`src/rtl/dbu_run_ctrl_pkg.sv`:
```
// -----------------------------------------------------------------------------
// dbu_run_ctrl_pkg
// Shared definitions for the debug-unit run controller: default widths of the
// inspection address and the retired-instruction counter, and the run-state
// encoding used by the controller FSM.
// BPHOLD is only reachable when DBU_BREAKPOINT_EN is defined; the encoding is
// kept here unconditionally so every build agrees on the state values.
// -----------------------------------------------------------------------------
package dbu_run_ctrl_pkg;

    localparam int DBU_ADDR_W = 8;
    localparam int DBU_CNT_W  = 16;

    localparam logic [2:0] ST_IDLE   = 3'd0;
    localparam logic [2:0] ST_RUN    = 3'd1;
    localparam logic [2:0] ST_STEP   = 3'd2;
    localparam logic [2:0] ST_DRAIN  = 3'd3;
    localparam logic [2:0] ST_BPHOLD = 3'd4;

    typedef enum logic [2:0] {
        S_IDLE   = ST_IDLE,
        S_RUN    = ST_RUN,
        S_STEP   = ST_STEP,
        S_DRAIN  = ST_DRAIN,
        S_BPHOLD = ST_BPHOLD
    } dbu_state_e;

    // The CPU is allowed to advance only in these states.
    function automatic logic state_runs_cpu(input dbu_state_e s);
        return (s == S_RUN) || (s == S_STEP) || (s == S_DRAIN);
    endfunction

endpackage

```
`src/rtl/dbu_run_ctrl_edge.sv`:
```
// -----------------------------------------------------------------------------
// signal_edge
// Rising-edge detector for a raw (asynchronous) board button. Two flops bring
// the button into the clk domain; the rise is then registered so sig_e is high
// for exactly one cycle, starting two clocks after the raw rise. A held button
// produces a single event.
// Ports:
//   clk   in  system clock
//   rst   in  asynchronous reset, active high
//   sig   in  raw button level
//   sig_e out one-cycle rising-edge event
// -----------------------------------------------------------------------------
module signal_edge (
    input  logic clk,
    input  logic rst,
    input  logic sig,
    output logic sig_e
);

    logic [1:0] sync_reg;
    logic       sig_e_reg;

    always_ff @(posedge clk or posedge rst) begin
        if (rst) begin
            sync_reg  <= 2'b00;
            sig_e_reg <= 1'b0;
        end else begin
            sync_reg  <= {sync_reg[0], sig};
            sig_e_reg <= sync_reg[0] & ~sync_reg[1];
        end
    end

    assign sig_e = sig_e_reg;

endmodule

```
`src/rtl/dbu_run_ctrl.sv`:
```
// -----------------------------------------------------------------------------
// dbu_run_ctrl
// Run controller of the debug unit for the multicycle MIPS CPU. Gates CPU
// progress (continuous run, single-instruction step, drain-to-fetch-boundary
// stop), holds the memory/register-file inspection address and counts
// retired instructions.
//
// Optional feature macro: DBU_BREAKPOINT_EN
//   When defined, adds bp_addr/bp_hit and the BPHOLD state: while running, an
//   instruction boundary whose next PC equals bp_addr freezes the CPU before
//   that instruction starts.
//
// Ports:
//   clk         in   system clock, rising edge
//   rst         in   asynchronous reset, active high
//   succ        in   level switch, 1 = continuous run requested
//   step        in   raw button, execute one instruction
//   inc / dec   in   raw buttons, view_addr +1 / -1
//   instr_done  in   1-cycle pulse when the CPU FSM returns to fetch
//   pc          in   PC of the next instruction (valid with instr_done)
//   bp_addr     in   breakpoint address (DBU_BREAKPOINT_EN only)
//   cpu_run     out  CPU enable
//   halted      out  1 while IDLE
//   view_addr   out  inspection address
//   instr_cnt   out  instructions retired since reset (wraps)
//   bp_hit      out  sticky breakpoint flag (DBU_BREAKPOINT_EN only)
// -----------------------------------------------------------------------------
module dbu_run_ctrl
    import dbu_run_ctrl_pkg::*;
#(
    parameter int ADDR_W = DBU_ADDR_W,
    parameter int CNT_W  = DBU_CNT_W
) (
    input  logic              clk,
    input  logic              rst,
    input  logic              succ,
    input  logic              step,
    input  logic              inc,
    input  logic              dec,
    input  logic              instr_done,
    input  logic [31:0]       pc,
`ifdef DBU_BREAKPOINT_EN
    input  logic [31:0]       bp_addr,
    output logic              bp_hit,
`endif
    output logic              cpu_run,
    output logic              halted,
    output logic [ADDR_W-1:0] view_addr,
    output logic [CNT_W-1:0]  instr_cnt
);

    // Button edge events: bit 0 = step, 1 = inc, 2 = dec.
    logic [2:0] btn_raw;
    logic [2:0] btn_e;
    logic       step_e;
    logic       inc_e;
    logic       dec_e;

    assign btn_raw = {dec, inc, step};

    genvar gi;
    generate
        for (gi = 0; gi < 3; gi++) begin : g_btn_edge
            signal_edge u_edge (
                .clk   (clk),
                .rst   (rst),
                .sig   (btn_raw[gi]),
                .sig_e (btn_e[gi])
            );
        end
    endgenerate

    assign step_e = btn_e[0];
    assign inc_e  = btn_e[1];
    assign dec_e  = btn_e[2];

    dbu_state_e        state_reg;
    dbu_state_e        state_next;
    logic [ADDR_W-1:0] view_addr_reg;
    logic [CNT_W-1:0]  instr_cnt_reg;
    logic              bp_stop;

`ifdef DBU_BREAKPOINT_EN
    assign bp_stop = instr_done && (pc == bp_addr);
`else
    assign bp_stop = 1'b0;
    // pc only matters for breakpoint matching.
    logic unused_pc;
    assign unused_pc = ^pc;
`endif

    // ------------------------------------------------------------------ FSM
    // Stopping is only ever decided on instr_done, so the CPU always ends up
    // frozen at its fetch boundary; DRAIN waits for that boundary.
    always_comb begin
        state_next = state_reg;
        case (state_reg)
            S_IDLE: begin
                if (succ)        state_next = S_RUN;
                else if (step_e) state_next = S_STEP;
            end
            S_RUN: begin
                if (bp_stop)                  state_next = S_BPHOLD;
                else if (!succ && instr_done) state_next = S_IDLE;
                else if (!succ)               state_next = S_DRAIN;
            end
            S_STEP: begin
                if (instr_done) state_next = S_IDLE;
            end
            S_DRAIN: begin
                if (instr_done) state_next = S_IDLE;
            end
            S_BPHOLD: begin
                if (!succ) state_next = S_IDLE;
            end
            default: state_next = S_IDLE;
        endcase
    end

    always_ff @(posedge clk or posedge rst) begin
        if (rst) state_reg <= S_IDLE;
        else     state_reg <= state_next;
    end

    // Outputs decode straight from the state register so they follow the
    // asynchronous reset immediately.
    assign cpu_run = state_runs_cpu(state_reg);
    assign halted  = (state_reg == S_IDLE);

    // ------------------------------------------------------- counters
    always_ff @(posedge clk or posedge rst) begin
        if (rst) begin
            instr_cnt_reg <= '0;
        end else if (instr_done && cpu_run) begin
            instr_cnt_reg <= instr_cnt_reg + CNT_W'(1);
        end
    end

    // Simultaneous inc/dec cancel out; wrap is natural modulo arithmetic.
    always_ff @(posedge clk or posedge rst) begin
        if (rst) begin
            view_addr_reg <= '0;
        end else if (inc_e && !dec_e) begin
            view_addr_reg <= view_addr_reg + ADDR_W'(1);
        end else if (dec_e && !inc_e) begin
            view_addr_reg <= view_addr_reg - ADDR_W'(1);
        end
    end

    assign view_addr = view_addr_reg;
    assign instr_cnt = instr_cnt_reg;

`ifdef DBU_BREAKPOINT_EN
    // Sticky until the operator starts the CPU again from IDLE.
    logic bp_hit_reg;

    always_ff @(posedge clk or posedge rst) begin
        if (rst) begin
            bp_hit_reg <= 1'b0;
        end else if (state_reg == S_RUN && state_next == S_BPHOLD) begin
            bp_hit_reg <= 1'b1;
        end else if (state_reg == S_IDLE && state_next != S_IDLE) begin
            bp_hit_reg <= 1'b0;
        end
    end

    assign bp_hit = bp_hit_reg;
`endif

endmodule
```
`config.mk`:
```
export PLATFORM = asap7
export DESIGN_NAME = dbu_run_ctrl
export DESIGN_NICKNAME = d
export VERILOG_FILES = /design/src/rtl/dbu_run_ctrl_pkg.sv /design/src/rtl/dbu_run_ctrl_edge.sv /design/src/rtl/dbu_run_ctrl.sv
export SDC_FILE = /design/constraint.sdc
export NUM_CORES = 1
export LEC_CHECK = 0
export BUFFER_PORTS_ARGS = -buffer_cell BUFx2_ASAP7_75t_R
export CORE_AREA = 1.2 1.2 8.6 8.8
export CORNER = TC
export CTS_BUF_LIST = BUFx8_ASAP7_75t_R
export CTS_CLUSTER_DIAMETER = 10
export CTS_CLUSTER_SIZE = 12
export DETAILED_ROUTE_END_ITERATION = 10
export DIE_AREA = 0 0 9.8 10
export GPL_ROUTABILITY_DRIVEN = 0
export PLACE_DENSITY = 0.86
export SLEW_MARGIN = 20
export SYNTH_ARGS = -nofsm -noshare
export SYNTH_HDL_FRONTEND = slang
export SYNTH_HIERARCHICAL = 1
export SYNTH_MINIMUM_KEEP_SIZE = 0
export SYNTH_SLANG_ARGS = --single-unit
```
`constraint.sdc`:
```
# times in ps, capacitances in fF
create_clock -name clk -period 300 [get_ports clk]
set_clock_uncertainty 10 [all_clocks]
set_input_delay 75 -clock clk [delete_from_list [all_inputs] [get_ports clk]]
set_output_delay 75 -clock clk [all_outputs]
set_load 2 [all_outputs]
```
# Yosys cells after proc, flatten, opt, wreduce, memory -nomap -nowiden
# Cells that the tools add are included.
dict set report classes {
  addsub 3
  eq_ne 8
  n_mux 9
  n_bitwise 6
  reduce_logical 13
}
# op n
set op_table {}
lappend op_table {{$mux 3} 6}
lappend op_table {{$add 16x1->16 const B} 1}
lappend op_table {{$mux 8} 2}
lappend op_table {{$pmux 3 s4} 1}
lappend op_table {{$add 8x1->8 const B} 1}
lappend op_table {{$sub 8x1->8 const B} 1}
lappend op_table {{$eq 3x2->1 const B} 2}
lappend op_table {{$logic_and 1x1->1} 4}
lappend op_table {{$reduce_and 4->1} 1}
lappend op_table {{$and 1x1->1} 3}
lappend op_table {{$eq 3x1->1 const B} 1}
lappend op_table {{$eq 3x3->1 const B} 1}
lappend op_table {{$logic_not 1->1} 3}
lappend op_table {{$logic_not 3->1} 1}
lappend op_table {{$ne 3x2->1 const B} 1}
lappend op_table {{$ne 3x3->1 const B} 1}
lappend op_table {{$not 1->1} 3}
lappend op_table {{$logic_or 1x1->1} 2}
lappend op_table {{$ne 2x1->1 const B} 1}
lappend op_table {{$ne 2x2->1 const B} 1}
lappend op_table {{$reduce_bool 2->1} 1}
lappend op_table {{$reduce_or 2->1} 1}
dict set report totals {
  reg_bits 36
  inputBits 39
  out_inout_bits 26
  word_cells 48
}

# Logic depth before layout (Yosys ltp)
# Gate-level depths: netlist (run 1).
dict set report depth {
  word_depth 4
  depth_mapped 8
  ltp_nobuf 8
}

# Modules after synthesis
# The synthesis (run 1) kept the hierarchy.
# module instances cells_per_inst area_per_inst_um2 seq_area_each_um2
set modules_own_cells {}
lappend modules_own_cells {dbu_run_ctrl 1 138 20.602 9.856}
lappend modules_own_cells {signal_edge 3 8 1.502 1.137}

# Least setup slack after synthesis (run 1)
# OpenSTA, ideal clock, no wires.
dict set report synth_timing {
  path_kind {register to register}
  from {register g_btn_edge[2].u_edge.sig_e_reg}
  to {register view_addr_reg[6], in the netlist view_addr[6]}
  setup_time_ps 18.9
  arrival_time_ps 263.1
  t_required_ps 271.1
  path_slack_ps 8.0
  path_stages_with_launch 9
  n_path_buf 0
  period_less_slack_ps 292.0
  cell_sequence {DFFASRHQNx1 > INVx1 > INVx1 > AND2x2 > FAx1 > INVx1 > AND4x1 > AO32x1 > XNOR2x2}
}
dict set report synth_via {
  elab_chain_cells 3
  elab_cells_between_ends 5
  classes_between {mux (1); reduce/logical (4)}
}
# element line
set synth_lines {}
lappend synth_lines {{from (decl)} dbu_run_ctrl_edge.sv:21} ;# logic sig_e_reg;
lappend synth_lines {{from (signal assigned)} dbu_run_ctrl_edge.sv:29} ;# sig_e_reg <= sync_reg[0] & ~sync_reg[1];
lappend synth_lines {{$logic_not 1->1} dbu_run_ctrl.sv:143} ;# end else if (inc_e && !dec_e) begin
lappend synth_lines {{$logic_and 1x1->1} dbu_run_ctrl.sv:143}
lappend synth_lines {{$mux 8 or $reduce_bool 2->1 (tied branches)} n/a}
lappend synth_lines {{to (signal assigned)} dbu_run_ctrl.sv:144} ;# view_addr_reg <= view_addr_reg + ADDR_W'(1);
lappend synth_lines {{to (signal assigned)} dbu_run_ctrl.sv:146} ;# view_addr_reg <= view_addr_reg - ADDR_W'(1);
lappend synth_lines {{to (decl)} dbu_run_ctrl.sv:79} ;# logic [ADDR_W-1:0] view_addr_reg;
# Several ways; a longest one is shown, not always the timed one.
# A chain may end at the register's enable or synchronous reset.

# Worst setup path in the final report (run 1)
dict set report layout_timing {
  from {register instr_cnt_reg[1], in the netlist instr_cnt[1]}
  to {register instr_cnt_reg[13], in the netlist instr_cnt[13]}
}
dict set report layout_via {
  elab_chain_cells 1
}
# element line
set layout_lines {}
lappend layout_lines {{from (decl)} dbu_run_ctrl.sv:80} ;# logic [CNT_W-1:0] instr_cnt_reg;
lappend layout_lines {{from (signal assigned)} dbu_run_ctrl.sv:135} ;# instr_cnt_reg <= instr_cnt_reg + CNT_W'(1);
lappend layout_lines {{$add 16x1->16} dbu_run_ctrl.sv:135}
# Every way passes these cells.

==> results.toml, run 1 <==
[outcome]
status = "finished clean"

[clock_network]
clock_sinks = 35
cts_hold_buffers = 0
postCtsSetupBuffers = 0
clock-root-buffer = "BUFx8"
cts_buffers = 5
cts_resized = 0
insertion_delay_ps = 47
cts_tree = "done"
clk_pin_slew_ps = 15
htreeDepth = 2
cts.path.max_buffers = 2

[global_routing]
gr-usage-m2 = 0.108
m4_usage = 0.0253
grt_use_total = 0.0565
grt_max_degree = 27
grt_overflow = 0
gr-max-usage-layer = "M3"
grt_util_m3 = 0.122
grt_pass1_vias = 1671
grt_pass1_wl_microns = 721

[detailed_routing]
antenna_left = 0
via_count = 1645
wl_microns = 420
drt-initial-drc-count = 7
first_pass_iters = 2
wl_per_cell_microns = 1.43
drc = 0
viasPerCell = 5.60

[synthesis]
synth_most_common_cell = "INVx1"
yosysWarnings = 35
synthTopCellsByCount = "INVx1, DFFASRHQNx1, XNOR2x2, OR4x1, OR3x1"
synthTopCellsByArea = "DFFASRHQNx1, XNOR2x2, INVx1, XNOR2x1, OR4x1"
yosys.area.top_type_share = 0.528
synth_cells = 162
synth-async-reset-ratio = 1.00
synth_seq_cells = 35
synth-seq-area-share = 0.528
netlist_area_sq_um = 25.1
synth_ff_type = "DFFASRHQNx1"
post_synth_num_cell_types = 28
syn_area_per_cell_sq_um = 0.155
yosysTopAreaCell = "DFFASRHQNx1"

[worst_setup_path]
critPathLaunchType = "flip-flop"
worstPathRequired_ps = 318
worst_path_most_repeated_cell = "OR4x1"
crit_family = "simple AND/OR/NAND/NOR gates"
critPathKind = "reg2reg"
critPathMaxStageDelay_ps = 76
crit_chain = "OR4x1, OR4x1, OR4x1, AOI21x1"
end_kind = "flip-flop"
crit_buf_inv = 0
slowest_stage = "DFFASRHQNx1"
worstPathMaxFanout = 8
arrival_ps = 293

[timing]
fmax_mhz = 3640
hold_viol = 0
rsz0062_at_grt = "no"
period_minus_slack_ps = 275
tns_ps = 0
worst_pin_slew_ps = 80.5
fin_crit_sh = 0.917
finalMaxSlewViolations = 0
setup_viol = 0
relSlewSlack = 0.748

[layout]
final_core_util = 0.598
final_layout_size_suffix_gt1_frac = 0.325
syn2layout_area_growth_pct = 27.5
n_fill_cell = 299
nets = 279
largest_reg_flops = 16
n_antenna_cell = 0

[pwr]
p_switching_mw = 0.204
seqPwrFrac = 0.400
p_sw_frac = 0.361
p_int_mw = 0.362
ir_worst_vdd_v = 0.00315
p_clk_frac = 0.187
power_density_nw_per_um2 = 17700
p_leak_nw = 19.6
comb_power_share = 0.412
power_mw = 0.567

[placed_design]
io_buffers = 32
hpwl_microns = 330

[floorplan]
die-area_sq_um = 98.0
die-height_microns = 10
boundaryPins = 65
start_util = 0.469
core_sq_um = 53.5
row_count = 27
die_w_microns = 9.80

[worst_hold_path]
hp-class = "in2reg"

[flow_run]
cap_violations = 0
power groups by stage:
stage	registers, mW	logic (mW)	clock network [mW]
3_3_place_gp	0.228	0.231	0
2_1_floorplan	0.231	0.155	0
4_1_cts	0.227	0.236	0.107
3_5_place_dp	0.230	0.235	0
6_report	0.227	0.234	0.106
5_1_grt	0.231	0.246	0.111
cell usage in the layout, fill, tap and decap left out, types with 2 or more instances in the layout:
master       Yosys  routed
TIEHIx1          4      35
AO21x1           3       3
AND2x4           4       4
AND2x2           3       3
INVx4            3       3
AND3x1           4       4
OR4x1            9       9
OAI21x1          3       3
BUFx2            1      32
OR5x1            3       3
XNOR2x2         13      13
AOI21x1          2       2
BUFx3            1       9
DFFASRHQNx1     35      35
OR2x2            3       3
NOR2x1           3       3
AND5x1           2       2
OA21x2           4       4
XNOR2x1          6       6
AO32x1           2       2
OR3x1            8       8
AND4x1           3       3
BUFx8            0       5
INVx1           38      40
per-layer routing:
| layer | share of wire | wire, microns |
|---|---|---|
| M2 | 0.35 | 146 |
| M3 | 0.53 | 222 |
| M4 | 0.093 | 39 |
| M5 | 0.029 | 12 |
| M6 | 0 | 0 |
| M7 | 0 | 0 |
per-stage QoR:
step | instances | cell area (sq um) | setup WS, ps | hold WS (ps)
floorplan | 193 | 26.5 | 8.01 | 46.0
global placement | 286 | 31.0 | 24.6 | 46.1
detailed placement | 286 | 31.0 | 18.6 | 46.9
CTS | 294 | 32.0 | 25.7 | 19.0
global route | 294 | 32.0 | 17.8 | 17.6
finish | 294 | 32.0 | 25.0 | 19.1
cell families (layout without fill, tap and decap cells):
family / after synthesis / after routing / synth area share
buffers and inverters: 43 / 90 / 0.0830
XOR/XNOR: 19 / 19 / 0.125
AND/OR/NAND/NOR: 44 / 44 / 0.178
other: 4 / 35 / 0.00697
adder cells (fa/ha/maj): 1 / 1 / 0.00813
AO/OA/AOI/OAI: 16 / 16 / 0.0703
flip-flops: 35 / 35 / 0.528
cell type report:
cell class	instances	area (sq um)	share of cell area
clock buffers	5	0.875	0.0273
clock inverters	3	0.146	0.00455
inverters	41	1.92	0.0601
multi-input cells	80	9.58	0.299
flip-flops and latches	35	13.3	0.414
well taps	54	1.57	0.0492
tie cells	35	1.53	0.0478
repair buffers	41	3.12	0.0974
worst reg2reg max path, delay by kind of cell (launching register included):
kind,cells,stage delay [ps]
flops,1,76
simple gates,3,157
compound gates,1,13
worst paths after layout:
| check | slack [ps] | to | startpoint | cells past startpoint |
|---|---|---|---|---|
| worst max-delay path | 25 | instr_cnt[13]$_DFFE_PP0P_ | instr_cnt[1]$_DFFE_PP0P_ | 4 |
| worst min-delay path | 19 | g_btn_edge[0].u_edge/sync_reg[0]$_DFF_PP0_ | step | 1 |
| worst max register to register | 25 | instr_cnt[13]$_DFFE_PP0P_ | instr_cnt[1]$_DFFE_PP0P_ | 4 |
| worst min register to register | 46 | g_btn_edge[0].u_edge/sync_reg[1]$_DFF_PP0_ | g_btn_edge[0].u_edge/sync_reg[0]$_DFF_PP0_ | 1 |
| max in group asynchronous | 202 | instr_cnt[13]$_DFFE_PP0P_ | rst | 3 |
| min in group asynchronous | 21 | g_btn_edge[0].u_edge/sync_reg[0]$_DFF_PP0_ | rst | 2 |
No activity file was read; power rests on OpenSTA's default activity.
==> run 2: changes to the inputs <==
Settings changed: CORE_AREA 1.2 1.2 8.6 8.8 to 1.2 1.2 8.3 8.5, DIE_AREA 0 0 9.8 10 to 0 0 9.5 9.7, PLACE_DENSITY 0.86 to 0.88.
Clock period 300 ps to 270 ps, I/O delays scaled along.
==> run 2 against run 1 <==
Sequential cell count did not move. Final cell count is 2.0% higher. Clock-buffer cell count unchanged. Non-clock buffer count up 8. Worst setup slack lost 25 ps. Via count did not move. Sequential share of layout area fell by 0.96 points. Design area grew 2.4%. Routed wire length decreased by 2.9%. Utilization grew 6.7 points. Sequential power grew 8.8%. Critical path type unchanged.
==> results.toml, run 2 (synthesis results as in run 1) <==
[outcome]
status = "finished clean"

[placed_design]
io_buffers = 32
hpwl_microns = 323
dpl_worst_slack_ps = 1.13

[clock_network]
htreeDepth = 2
cts_hold_buffers = 0
cts.path.max_buffers = 2
cts_buffers = 5
clk_pin_slew_ps = 15
cts_tree = "done"
clock-root-buffer = "BUFx8"
insertion_delay_ps = 47
clock_sinks = 35

[worst_setup_path]
worstPathMaxFanout = 3
critPathLaunchType = "flip-flop"
reg2reg_setup_slack_ps = 0.4
r2r-start = "g_btn_edge[2].u_edge/sig_e$_DFF_PP0_"
worstPathRequired_ps = 290
critPathLaunch = "g_btn_edge[2].u_edge/sig_e$_DFF_PP0_"
arrival_ps = 289
end_kind = "flip-flop"
critPathKind = "reg2reg"

[detailed_routing]
via_count = 1645
antenna_left = 0
first_pass_iters = 2
wl_microns = 408
wirelength_m2_microns = 149
drt-initial-drc-count = 16
wl_per_cell_microns = 1.36
drc = 0
viasPerCell = 5.48
m4WireLength_microns = 34
routed-wl-m3_microns = 204

[global_routing]
gr-usage-m2 = 0.129
gr-max-usage-layer = "M2"
grt_pass1_vias = 1650
grt_util_m3 = 0.111
grt_overflow = 0
m4_usage = 0.0210
grt_pass1_wl_microns = 703
grt_use_total = 0.0580
grt_max_degree = 27

[layout]
layout_commonest_cell = "INVx1"
syn2layout_area_growth_pct = 30.5
n_antenna_cell = 0
largest_reg_flops = 16
nets = 287
mostFrequentLayoutCells = "INVx1, DFFASRHQNx1, TIEHIx1"
final_layout_size_suffix_gt1_frac = 0.359
final_core_util = 0.665
n_fill_cell = 248

[pwr]
p_leak_nw = 20.9
power_density_nw_per_um2 = 19400
ir_worst_vdd_v = 0.00386

[timing]
tns_ps = 0
worst_pin_slew_ps = 81.4
period_minus_slack_ps = 270
hold_viol = 0
rsz0062_at_grt = "yes"
fin_crit_sh = 0.999
fmax_mhz = 3710
relSlewSlack = 0.746
setup_viol = 0
finalMaxSlewViolations = 0
setup_ws_ps = 0.366

[floorplan]
boundaryPins = 65
start_util = 0.509
die_w_microns = 9.50
die-height_microns = 9.70
die-area_sq_um = 92.2
row_count = 26
core_sq_um = 49.3

[worst_hold_path]
min_from = "step"
hp-class = "in2reg"

[flow_run]
cap_violations = 0
[run 2: worst paths after layout]
kind | end | depth (start not counted)
min in group asynchronous | g_btn_edge[0].u_edge/sync_reg[0]$_DFF_PP0_ | 2
min reg2reg | g_btn_edge[1].u_edge/sync_reg[1]$_DFF_PP0_ | 1
min | g_btn_edge[0].u_edge/sync_reg[0]$_DFF_PP0_ | 1
max reg2reg | view_addr[6]$_DFFE_PP0P_ | 8
max in group asynchronous | view_addr[7]$_DFFE_PP0P_ | 3
max | view_addr[6]$_DFFE_PP0P_ | 8
[run 2: worst max-delay path, cell delays in order, from the launching register on]
cell	delay, ps
DFFASRHQNx1	61
INVx2	16
INVx3	8
AND2x4	19
FAx1	32
INVx1	24
AND4x1	23
AO32x1	30
XNOR2x2	29
[run 2: timing repair]
item                       4_1_cts  5_1_grt
resized for setup                0        1
setup endpoints to repair        1        5
cloned                           0        0
pin swaps                        2        0
setup buffers                    1        1
[run 2: stage by stage]
stage	hold slack [ps]	total power, mW	std cells	area (sq um)
6_report	11.0	0.636	300	32.8
5_1_grt	10.2	0.662	300	32.8
4_1_cts	11.4	0.640	299	32.7
3_5_place_dp	47.1	0.524	290	31.6
3_3_place_gp	46.1	0.520	290	31.6
2_1_floorplan	43.0	0.429	193	26.6
[run 2: cell type report]
type	instances	area, sq um	area share
repair buffers	49	3.82	0.117
tie cells	35	1.53	0.0467
inverters	41	1.97	0.0601
flip-flops and latches	35	13.3	0.405
well taps	52	1.52	0.0463
multi-input cells	80	9.65	0.294
clock inverters	3	0.146	0.00445
clock buffers	5	0.875	0.0267
[run 2: routing by layer]
layer / share of wire / up-vias
M7: 0 / -
M6: 0 / 0
M5: 0.047 / 0
M4: 0.083 / 22
M3: 0.50 / 95
M2: 0.37 / 891
M1: - / 637
[run 2: power breakdown]
part	leakage (nW)	internal, mW	switching [mW]	total (mW)
registers	6.21	0.202	0.0446	0.247
logic	13.4	0.144	0.130	0.273
clock network	1.30	0.0652	0.0510	0.116
==> run 3: changes to the inputs <==
Settings changed: GPL_TIMING_DRIVEN set to 0.
==> run 3 against run 2 <==
Non-clock buffer count fell by 7. Via count rose by 1.6%. Total power rose by 0.51%. Clock-buffer cell count rose by 1. Clock power rose by 9%. Register-to-register slack barely moved. Combinational power fell by 6%. Global-route usage rose by 0.23 points. Critical path type unchanged. Critical path depth did not move. Fmax rose by 0.42%. Worst hold slack improved by 0.99 ps. Routed wire length rose by 2.9%.
==> results.toml, run 3 (synthesis results as in run 1) <==
[pwr]
power_density_nw_per_um2 = 19800
power_mw = 0.640
p_leak_nw = 20.4
ir_worst_vdd_v = 0.00455

[clock_network]
cts.path.max_buffers = 2
cts_buffers = 5
cts_tree = "done"
insertion_delay_ps = 47
clk_pin_slew_ps = 14
clock_sinks = 35
clock-root-buffer = "BUFx8"
htreeDepth = 2

[timing]
relSlewSlack = 0.295
fmax_mhz = 3720
setup_ws_ps = 1.50
fin_crit_sh = 0.994
rsz0062_at_grt = "yes"
finalMaxSlewViolations = 0
setup_viol = 0
period_minus_slack_ps = 269
hold_viol = 0
tns_ps = 0
worst_pin_slew_ps = 225

[flow_run]
cap_violations = 0

[detailed_routing]
m4WireLength_microns = 39
wl_microns = 420
wl_per_cell_microns = 1.44
via_count = 1672
viasPerCell = 5.73
drt-initial-drc-count = 48
first_pass_iters = 2
wirelength_m2_microns = 147
highest_layer = "M5"
drc = 0
antenna_left = 0
routed-wl-m3_microns = 215

[global_routing]
grt_pass1_wl_microns = 713
grt_overflow = 0
grt_use_total = 0.0602
grt_max_degree = 27
grt_pass1_vias = 1625

[layout]
layout_commonest_cell = "INVx1"
postLayoutCellArea_sq_um = 32.3
mostFrequentLayoutCells = "INVx1, DFFASRHQNx1, TIEHIx1"
syn2layout_area_growth_pct = 28.6
final_layout_size_suffix_gt1_frac = 0.342
nets = 280
largest_reg_flops = 16
n_antenna_cell = 0

[floorplan]
die-height_microns = 9.70
die-area_sq_um = 92.2
die_w_microns = 9.50
row_count = 26
start_util = 0.509
core_sq_um = 49.3
boundaryPins = 65

[placed_design]
dpl_cell_area_sq_um = 30.4
io_buffers = 32
dpl_worst_slack_ps = -15.5
hpwl_microns = 313

[worst_setup_path]
critPathKind = "reg2reg"
arrival_ps = 288
end_kind = "flip-flop"
worstPathRequired_ps = 289
reg2reg_depth = 8
worstPathMaxFanout = 3
critPathLaunchType = "flip-flop"

[worst_hold_path]
hold_path_depth = 1
hp-class = "in2reg"

[outcome]
status = "finished clean"
==> run 3: changes by cell type in the layout (fill, tap and decap cells not counted) <==
cell,change
OR4x2,-1
INVx1,-2
BUFx8,+1
BUFx6f,+1
OR4x1,+1
BUFx3,-8
==> run 3: timing repair <==
item / 4_1_cts / 5_1_grt
endpoints found under the setup margin: 4 / 6
setup buffers: 7 / 2
gates cloned: 0 / 0
hold buffers: 0 / 0
pin swaps: 2 / 1
resized for setup: 1 / 1
==> run 3: final cells by class <==
cell class,count,area [sq um]
Buffer,1,0.146
Clock buffer,6,1.05
Clock inverter,1,0.0583
Fill cell,250,17.0
Inverter,41,1.97
Multi-Input combinational cell,80,9.64
Sequential cell,35,13.3
Tap cell,52,1.52
Tie cell,35,1.53
Timing Repair Buffer,41,3.12
==> run 3: worst paths after layout <==
kind / from / to / slack (ps)
worst max register to register: g_btn_edge[2].u_edge/sig_e$_DFF_PP0_ / view_addr[4]$_DFFE_PP0P_ / 1
max in group asynchronous: rst / instr_cnt[5]$_DFFE_PP0P_ / 139
min in group asynchronous: rst / g_btn_edge[2].u_edge/sync_reg[0]$_DFF_PP0_ / 15
worst min-delay path: step / g_btn_edge[0].u_edge/sync_reg[0]$_DFF_PP0_ / 12
worst min register to register: g_btn_edge[2].u_edge/sync_reg[0]$_DFF_PP0_ / g_btn_edge[2].u_edge/sync_reg[1]$_DFF_PP0_ / 47
worst max-delay path: g_btn_edge[2].u_edge/sig_e$_DFF_PP0_ / view_addr[4]$_DFFE_PP0P_ / 1
==> run 3: worst max-delay path, stage by stage (launching register included) <==
cell and delay, ps:
DFFASRHQNx1 60, INVx2 16, INVx3 9, AND2x4 19
FAx1 30, INVx1 23, AND5x1 31, AO21x1 23
XNOR2x2 28
==> run 3: layer usage <==
metal / up-vias / GRT usage
M1: 621 / -
M2: 926 / 0.128
M3: 101 / 0.115
M4: 24 / 0.0277
M5: 0 / 0.0249
M6: 0 / 0
M7: - / 0
==> run 3: stage by stage <==
stage,std cells,util,hold WS (ps)
2_1_floorplan,193,-,43.0
3_3_place_gp,277,0.617,46.2
3_5_place_dp,277,0.617,47.3
4_1_cts,291,0.654,11.4
5_1_grt,292,0.655,9.73
6_report,292,0.655,12.0
==> run 3: report_power, final <==
group          total, mW  switching (mW)  internal, mW  leakage, nW
Sequential         0.256          0.0532         0.202         6.21
Combinational      0.257           0.121         0.136         12.7
Clock              0.127          0.0507        0.0762         1.48
